**src/rtl/wdt_heartbeat_gen_if.sv**
```systemverilog
// Signal bundle between the heartbeat generator and its surroundings.
// master drives the request/strobe side, slave is the generator itself.
interface wdt_heartbeat_gen_if #(
   parameter int unsigned MISS_CNT_W = 8
);
   logic                  enable;
   logic                  alive;
   logic                  wdt_irq;
   logic                  fault_clr;
   logic                  kick;
   logic                  fault;
   logic                  window_end;
   logic [MISS_CNT_W-1:0] miss_count;

   modport master (
      output enable, alive, wdt_irq, fault_clr,
      input  kick, fault, window_end, miss_count
   );

   modport slave (
      input  enable, alive, wdt_irq, fault_clr,
      output kick, fault, window_end, miss_count
   );
endinterface

```
**src/rtl/wdt_heartbeat_gen.sv**
```systemverilog
// Watchdog kick generator: kicks once per PERIOD only if the task strobed alive.
// Optional missed-window counter enabled by macro HB_MISS_COUNTER_EN.
module wdt_heartbeat_gen #(
   parameter int unsigned PERIOD      = 16,
   parameter int unsigned PULSE_WIDTH = 2,
   parameter int unsigned MISS_CNT_W  = 8
) (
   input  logic               clk,
   input  logic               rst,
   wdt_heartbeat_gen_if.slave bus
);
   localparam int unsigned     CNT_W     = $clog2(PERIOD);
   localparam logic [CNT_W-1:0] CNT_LAST  = CNT_W'(PERIOD - 1);
   localparam logic [CNT_W-1:0] KICK_LAST = CNT_W'(PULSE_WIDTH - 1);

   typedef enum logic [1:0] {IDLE, WINDOW, KICK, FAULT} state_e;

   state_e           state_q, state_d;
   logic [CNT_W-1:0] cnt_q, cnt_d;
   logic             alive_seen_q, alive_seen_d;
   logic             kick_q, kick_d;
   logic             fault_q, fault_d;
   logic             window_end_q, window_end_d;
`ifdef HB_MISS_COUNTER_EN
   logic [MISS_CNT_W-1:0] miss_count_q, miss_count_d;
`endif

   always_comb begin
      state_d      = state_q;
      cnt_d        = cnt_q;
      alive_seen_d = alive_seen_q;
      kick_d       = kick_q;
      fault_d      = fault_q;
      window_end_d = 1'b0;
`ifdef HB_MISS_COUNTER_EN
      miss_count_d = miss_count_q;
`endif
      if (bus.wdt_irq) begin
         state_d      = FAULT;
         kick_d       = 1'b0;
         fault_d      = 1'b1;
         cnt_d        = '0;
         alive_seen_d = 1'b0;
      end else begin
         case (state_q)
            IDLE: begin
               kick_d       = 1'b0;
               cnt_d        = '0;
               alive_seen_d = 1'b0;
               if (bus.enable) state_d = WINDOW;
            end
            WINDOW, KICK: begin
               if (!bus.enable) begin
                  state_d      = IDLE;
                  kick_d       = 1'b0;
                  cnt_d        = '0;
                  alive_seen_d = 1'b0;
               end else if (cnt_q == CNT_LAST) begin
                  // The boundary cycle's own alive strobe still counts for this window.
                  cnt_d        = '0;
                  window_end_d = 1'b1;
                  alive_seen_d = 1'b0;
                  if (alive_seen_q || bus.alive) begin
                     state_d = KICK;
                     kick_d  = 1'b1;
                  end else begin
                     state_d = WINDOW;
                     kick_d  = 1'b0;
`ifdef HB_MISS_COUNTER_EN
                     if (miss_count_q != '1) miss_count_d = miss_count_q + 1'b1;
`endif
                  end
               end else begin
                  cnt_d        = cnt_q + CNT_W'(1);
                  alive_seen_d = alive_seen_q | bus.alive;
                  // KICK is entered with cnt=0, so cnt doubles as the pulse timer.
                  if (state_q == KICK && cnt_q == KICK_LAST) begin
                     state_d = WINDOW;
                     kick_d  = 1'b0;
                  end
               end
            end
            FAULT: begin
               if (bus.fault_clr) begin
                  state_d = IDLE;
                  fault_d = 1'b0;
               end
            end
            default: state_d = IDLE;
         endcase
      end
   end

   always_ff @(posedge clk) begin
      if (rst) begin
         state_q      <= IDLE;
         cnt_q        <= '0;
         alive_seen_q <= 1'b0;
         kick_q       <= 1'b0;
         fault_q      <= 1'b0;
         window_end_q <= 1'b0;
      end else begin
         state_q      <= state_d;
         cnt_q        <= cnt_d;
         alive_seen_q <= alive_seen_d;
         kick_q       <= kick_d;
         fault_q      <= fault_d;
         window_end_q <= window_end_d;
      end
   end

`ifdef HB_MISS_COUNTER_EN
   always_ff @(posedge clk) begin
      if (rst) miss_count_q <= '0;
      else     miss_count_q <= miss_count_d;
   end

   assign bus.miss_count = miss_count_q;
`else
   assign bus.miss_count = '0;
`endif

   assign bus.kick       = kick_q;
   assign bus.fault      = fault_q;
   assign bus.window_end = window_end_q;
endmodule

```
**src/flat_wrapper.sv**
```systemverilog
// flat-port wrapper written by rule: the top's interface ports become plain ports
module wdt_heartbeat_gen_flat 
#(
   parameter int unsigned PERIOD      = 16,
   parameter int unsigned PULSE_WIDTH = 2,
   parameter int unsigned MISS_CNT_W  = 8
)
  (clk, rst, bus_enable, bus_alive, bus_wdt_irq, bus_fault_clr, bus_kick, bus_fault, bus_window_end, bus_miss_count);
  wdt_heartbeat_gen_if #(.MISS_CNT_W(MISS_CNT_W)) bus_i ();
  input  logic clk;
  input  logic rst;
  input wire logic [$bits(bus_i.enable)-1:0] bus_enable;
  input wire logic [$bits(bus_i.alive)-1:0] bus_alive;
  input wire logic [$bits(bus_i.wdt_irq)-1:0] bus_wdt_irq;
  input wire logic [$bits(bus_i.fault_clr)-1:0] bus_fault_clr;
  output wire logic [$bits(bus_i.kick)-1:0] bus_kick;
  output wire logic [$bits(bus_i.fault)-1:0] bus_fault;
  output wire logic [$bits(bus_i.window_end)-1:0] bus_window_end;
  output wire logic [$bits(bus_i.miss_count)-1:0] bus_miss_count;
  assign bus_i.enable = bus_enable;
  assign bus_i.alive = bus_alive;
  assign bus_i.wdt_irq = bus_wdt_irq;
  assign bus_i.fault_clr = bus_fault_clr;
  assign bus_kick = bus_i.kick;
  assign bus_fault = bus_i.fault;
  assign bus_window_end = bus_i.window_end;
  assign bus_miss_count = bus_i.miss_count;
  wdt_heartbeat_gen #(.PERIOD(PERIOD), .PULSE_WIDTH(PULSE_WIDTH), .MISS_CNT_W(MISS_CNT_W)) u_core (.clk(clk), .rst(rst), .bus(bus_i));
endmodule
```
**config.mk**
```make
export PLATFORM = ihp-sg13g2
export DESIGN_NAME = wdt_heartbeat_gen_flat
export DESIGN_NICKNAME = d
export VERILOG_FILES = /design/src/rtl/wdt_heartbeat_gen_if.sv /design/src/rtl/wdt_heartbeat_gen.sv /design/src/flat_wrapper.sv
export SDC_FILE = /design/constraint.sdc
export NUM_CORES = 1
export LEC_CHECK = 0
export BUFFER_PORTS_ARGS = -buffer_cell sg13g2_buf_1
export CAP_MARGIN = 20
export CORE_AREA = 18 18 81 84
export DETAILED_ROUTE_END_ITERATION = 12
export DIE_AREA = 0 0 99 102
export PLACE_DENSITY = 0.55
export SLEW_MARGIN = 20
export SYNTH_ARGS = -nofsm -noshare
export SYNTH_HDL_FRONTEND = slang
export SYNTH_SLANG_ARGS = --single-unit
```
**constraint.sdc**
```tcl
create_clock -name clk -period 1.1 [get_ports clk]
set_input_delay 0.22 -clock clk [delete_from_list [all_inputs] [get_ports clk]]
set_output_delay 0.22 -clock clk [all_outputs]
set_load 0.02 [all_outputs]
```
==> flow_summary_export.csv, run 1 <==
group,metric,value,unit
run_status,status,"finished clean",
global_routing,overflow,0,
pwr,p_comb_share,13.3,%
sta,setup_viol,0,
sta,skew,0.006794,ns
logic_synthesis,ys.flop_type,"dfrbpq_1",
critical_path,cpLargestDelayFamily,"simple AND/OR/NAND/NOR gates",
hold_path,hold_depth,2,
finish,instances_no_fill,105,
job,cap_violations,0,
route,wl,2048,um
route,via_per_inst,5.419,
route,first_iter_violations,58,
floorplan,n_tap_cell,0,
hold_path,hold_path_startpoint,"rst",
route,metal2_length,1233,um
cts,post_cts_resized,0,
sta,drv_slew,0,
critical_path,crit_path_frequent_cell,"nor4_2",
floorplan,ios,17,
critical_path,path_max_fanout,8,
logic_synthesis,synth_top_area_cell,"dfrbpq_1",
sta,fmax,981.9,MHz
finish,drive_gt1_share,9.524,%
critical_path,slowest_delay,0.24,ns
cts,clkTransAtPathRegs,0.06,ns
route,dr_total_vias,569,
finish,area_delta_synth_final,10.18,%
floorplan,dieArea,10100,um^2
global_routing,antenna_found_initial,0,
sta,period_share,92.58,%
floorplan,die_w,99,um
sta,worst_slack,0.08158,ns
route,wl_metal4,33,um
global_routing,grt_usage,3.171,%
logic_synthesis,ys_types,29,
critical_path,r2r_setup_slack,0.08,ns
finish,multi_input_area,564.3,um^2
critical_path,reg2reg_from,"u_core.cnt_q[1]",
sta,drv_fanout,0,
pwr,power_density,557.3,nW/um^2
cts,clkSinkCount,10,
critical_path,cp_slowest_cell,"dfrbpq_1",
cts,hold_buffers,0,
placed_design,gp_congestion,0.4523,
floorplan,start_util,30.23,%
critical_path,crit_chain,"nand2b_2, nor4_2, nor4_2, or4_1, and3_1",
hold_path,hold_path_class,"input pin to register",
sta,tightest_slew,0.2456,ns
critical_path,critPathLaunchType,"register",
critical_path,r2r_end,"u_core.state_q[0]",
placed_design,io_buffers,8,
sta,max_slew_margin,90.21,%
critical_path,critPathKind,"register to register",
logic_synthesis,yosys_warnings,1,
pwr,pwr-share-seq,69.0,%
finish,fin_nets,113,
placed_design,dp_cells,102,
logic_synthesis,postSynthAreaPerCell,14.26,um^2
cts,cts_tree,"done",
logic_synthesis,ys_ff_latch,10,
pwr,ir_drop,2069,uV
route,drc,0,
hold_path,worstHoldEndpoint,"u_core.state_q[1]",
route,routed-wl-metal3,781,um
cts,ctsHtreeMaxLevel,1,
placed_design,pre_cts_slack,0.06566,ns
route,detail_route.wl_per_cell,19.50,um
route,ant_nets,0,
floorplan,core,4010,um^2
critical_path,arrival,1.08,ns
cts,clk_path_buf_depth,2,
finish,diodes,0,
route,dr.pass1.iters,4,
critical_path,rr_worst_depth,5,
sta,hold_violations,0,
finish,nFillCells,276,
finish,fin_util,33.30,%
logic_synthesis,yosysTopAreaCellShare,40.42,%
cts,cts_made_buffers,3,
pwr,p_clk_share,17.7,%
global_routing,grt_max_degree,9,
cts,cts_setup_buffers,0,
logic_synthesis,synthCells,85,
pwr,leakagePower,168.4,nW
pwr,p_sw,0.1502,mW
cts,clock_latency,0.16,ns
logic_synthesis,synth_area_leaders,"dfrbpq_1 (40%), a21oi_1 (8.2%), buf_1 (5.4%), nor2_1 (5.4%), o21ai_1 (5.2%)",
pwr,internal_power,0.5938,mW
placed_design,dp_hpwl,1611,um
floorplan,rows,17,
critical_path,critPathRequiredTime,1.16,ns
logic_synthesis,ys_seq_area_share,40.42,%
logic_synthesis,syn_area,1212,um^2
finish,final_cell_mix,"buf_1 (13), a21oi_1 (11), tiehi (10)",
finish,final_common_cell,"buf_1",
critical_path,worst-path-buf-inv,0,
global_routing,grt_pass1_vias,565,
finish,layout.area.seq,491.7,um^2
pwr,sw_frac_of_total,20.18,%
critical_path,endpoint_kind,"register",
global_routing,grt_pass1_wl,3420,um
sta,period_minus_slack,1.018,ns
sta,rsz0062_at_grt,"true",
floorplan,fp.dieH,102,um
cts,cts_root_buf,"buf_2",
cell families after synthesis:
family / count (synthesis) / share of synthesized area (%)
compound gates: 20 / 15.42
xor+xnor: 1 / 1.198
other cells: 2 / 1.198
flops: 10 / 40.42
buf+inv: 17 / 12.72
simple gates: 35 / 29.04
power groups by stage:
stage	logic, mW	registers, mW	clock network (mW)
floorplan	0.0960	0.516	0
global placement	0.0951	0.520	0
detailed placement	0.0962	0.521	0
CTS	0.0966	0.512	0.141
global route	0.111	0.514	0.158
finish	0.0987	0.514	0.132
how the worst max path moves through the flow:
stage	start	endpoint	slack, ns	cells past startpoint
after floorplan	u_core.cnt_q[1]	u_core.state_q[0]	0.16	5
after global placement	u_core.cnt_q[1]	u_core.state_q[0]	0.07	5
after detailed placement	u_core.cnt_q[1]	u_core.state_q[0]	0.07	5
after CTS	u_core.cnt_q[1]	u_core.state_q[0]	0.05	5
after global routing	u_core.state_q[1]	u_core.cnt_q[3]	-0.006	5
final	u_core.cnt_q[1]	u_core.state_q[0]	0.08	5
stage by stage:
stage           TNS (ns)  cell area, um^2  power [mW]  hold slack, ns
2_1_floorplan          0             1328      0.6121          0.2700
3_3_place_gp           0             1295      0.6156          0.2839
3_5_place_dp           0             1295      0.6172          0.2923
4_1_cts                0             1323      0.7494          0.2127
5_1_grt        -0.005663             1335      0.7830          0.2105
6_report               0             1335      0.7442          0.2190
layout make-up:
| class | count | area share (%) |
|---|---|---|
| clock buffers | 3 | 2.038 |
| tie cells | 18 | 9.783 |
| inverters | 5 | 2.038 |
| repair buffers | 13 | 7.065 |
| flip-flops and latches | 10 | 36.82 |
| multi-input cells | 56 | 42.26 |
synth_stat cells (2+ instances only):
cell	number
a21oi_1	11
buf_1	9
buf_8	2
dfrbpq_1	10
inv_1	5
nand2_1	4
nand2b_2	2
nand3b_1	2
nand4_1	2
nor2_1	9
nor3_1	3
nor4_1	3
o21ai_1	7
routing by layer:
layer / GRT usage, % / share of wire, % / vias up
Metal4: 0 / 1.6 / 0
Metal1: - / - / 314
Metal3: 4.199 / 38 / 10
Metal5: 0 / 0 / -
Metal2: 8.980 / 60 / 245
state kept, by name (all words and copies together) (netlist names):
name and flops:
u_core.bus.fault 1, u_core.bus.kick 1, u_core.alive_seen_q 1, u_core.state_q 2
u_core.bus.window_end 1, u_core.cnt_q 4
Note: power is estimated with default switching activity, not from simulation.
==> inputs of run 2 (changes only) <==
- CTS_BUF_LIST: unset -> sg13g2_buf_8
==> flow_summary_export.csv, run 2 (same netlist as run 1, synthesis figures left out) <==
group,metric,value,unit
critical_path,critPathLaunchType,"register",
cts,clock_latency,0.12,ns
global_routing,overflow,0,
placed_design,gp_congestion,0.4523,
cts,post_cts_resized,0,
cts,clkSinkCount,10,
route,via_per_inst,5.390,
cts,ctsHtreeMaxLevel,1,
route,ant_nets,0,
global_routing,grt_max_degree,9,
floorplan,rows,17,
finish,fin_nets,113,
pwr,total_power,0.9094,mW
critical_path,critPathKind,"register to register",
route,wl,2038,um
sta,hold_violations,0,
global_routing,grt_most_used_layer,"Metal2",
sta,drv_fanout,0,
route,dr.pass1.iters,4,
finish,final_cell_mix,"buf_1 (13), a21oi_1 (11), dfrbpq_1 (10), tiehi (10), nor2_1 (9)",
route,drc,0,
global_routing,grt_pass1_wl,3427,um
floorplan,die_w,99,um
critical_path,endpoint_kind,"register",
sta,drv_slew,0,
cts,cts_setup_buffers,0,
sta,fmax,984.4,MHz
pwr,leakagePower,167.4,nW
finish,regMostFlops,"u_core.cnt_q",
floorplan,fp.dieH,102,um
floorplan,start_util,30.23,%
critical_path,crit_chain,"buf_1, nor2_1, a22oi_1, o21ai_1, or4_1, and3_1",
finish,diodes,0,
placed_design,dpl-instance-area,1295,um^2
hold_path,hold_path_startpoint,"rst",
global_routing,grt_usage,3.160,%
sta,setup_viol,0,
critical_path,arrival,1.03,ns
placed_design,io_buffers,8,
sta,rsz0062_at_grt,"true",
cts,hold_buffers,0,
sta,tightest_slew,0.2381,ns
global_routing,grtUsagemetal2,8.745,%
placed_design,dp_hpwl,1611,um
run_status,status,"finished clean",
finish,reg_top3,"u_core.cnt_q: 4 flops, u_core.state_q: 2 flops",
critical_path,r2r_end,"u_core.state_q[0]",
route,wl_metal4,25,um
critical_path,critPathRequiredTime,1.11,ns
route,routed-wl-metal3,797,um
sta,period_minus_slack,1.016,ns
finish,final_common_cell,"buf_1",
pwr,ir_drop,5967,uV
finish,area_delta_synth_final,12.72,%
sta,hold_slack,0.2679,ns
cts,cts_root_buf,"buf_8",
global_routing,grtUsagemetal4,0,%
sta,period_share,92.35,%
hold_path,hold_depth,2,
hold_path,hold_path_class,"input pin to register",
critical_path,cp_num_cells,6,
critical_path,slowest_delay,0.27,ns
floorplan,core,4010,um^2
global_routing,gr-usage-metal3,4.348,%
critical_path,cp_slowest_cell,"dfrbpq_1",
global_routing,grt_pass1_vias,568,
finish,stdcell_area,1366,um^2
finish,nFillCells,276,
floorplan,n_tap_cell,0,
critical_path,worst-path-buf-inv,1,
critical_path,path_max_fanout,8,
cts,cts_made_buffers,3,
hold_path,worstHoldEndpoint,"u_core.state_q[1]",
critical_path,rr_worst_depth,6,
floorplan,dieArea,10100,um^2
cts,cts_tree,"done",
cts,clkTransAtPathRegs,0.03,ns
finish,largest_reg_flops,4,
finish,fin_util,34.07,%
route,metal2_length,1215,um
job,cap_violations,0,
cts,clk_path_buf_depth,2,
route,dr_total_vias,566,
global_routing,antenna_found_initial,0,
route,first_iter_violations,79,
critical_path,cpLargestDelayFamily,"simple AND/OR/NAND/NOR gates",
sta,skew,0.002451,ns
floorplan,ios,17,
critical_path,r2r_setup_slack,0.08,ns
sta,max_slew_margin,90.50,%
route,detail_route.wl_per_cell,19.41,um
critical_path,reg2reg_from,"u_core.state_q[0]",
pwr,power_density,665.6,nW/um^2
finish,drive_gt1_share,7.619,%
==> run 2: how the worst max path moves through the flow <==
| stage | from | to |
|---|---|---|
| floorplan | u_core.cnt_q[1] | u_core.state_q[0] |
| global placement | u_core.cnt_q[1] | u_core.state_q[0] |
| detailed placement | u_core.cnt_q[1] | u_core.state_q[0] |
| CTS | u_core.cnt_q[1] | u_core.state_q[0] |
| global route | u_core.state_q[0] | u_core.cnt_q[3] |
| finish | u_core.state_q[0] | u_core.state_q[0] |
==> run 2: area by class of cell <==
| cell class | instances | area, um^2 | area share, % |
|---|---|---|---|
| tie | 18 | 130.6 | 9.562 |
| timing repair buffer | 13 | 94.35 | 6.906 |
| multi-input combinational | 56 | 553.4 | 40.50 |
| clock buffer | 3 | 70.76 | 5.179 |
| inverter | 5 | 27.22 | 1.992 |
| sequential | 10 | 489.9 | 35.86 |
==> run 2: report_power, final <==
group	switching, mW	total (mW)	internal [mW]
Sequential	0.0107	0.516	0.506
Combinational	0.0616	0.0980	0.0364
Clock	0.0942	0.295	0.201
Total	0.166	0.909	0.743
==> run 2: worst reg2reg max path, stage by stage (launching register included) <==
cell and delay [ns]:
dfrbpq_1 0.27, buf_1 0.15, nor2_1 0.05, a22oi_1 0.08
o21ai_1 0.09, or4_1 0.19, and3_1 0.08
==> run 2: per-layer routing <==
layer	part of all wire, %	up-vias
Metal5	0	-
Metal3	39	6
Metal1	-	315
Metal4	1.2	0
Metal2	60	245
==> run 2: per-stage QoR <==
step           instances  setup slack (ns)  setup TNS [ns]
2_1_floorplan        101            0.1558               0
3_3_place_gp         102           0.07337               0
3_5_place_dp         102           0.06566               0
4_1_cts              105           0.05574               0
5_1_grt              105          -0.01118        -0.01118
6_report             105           0.08414               0
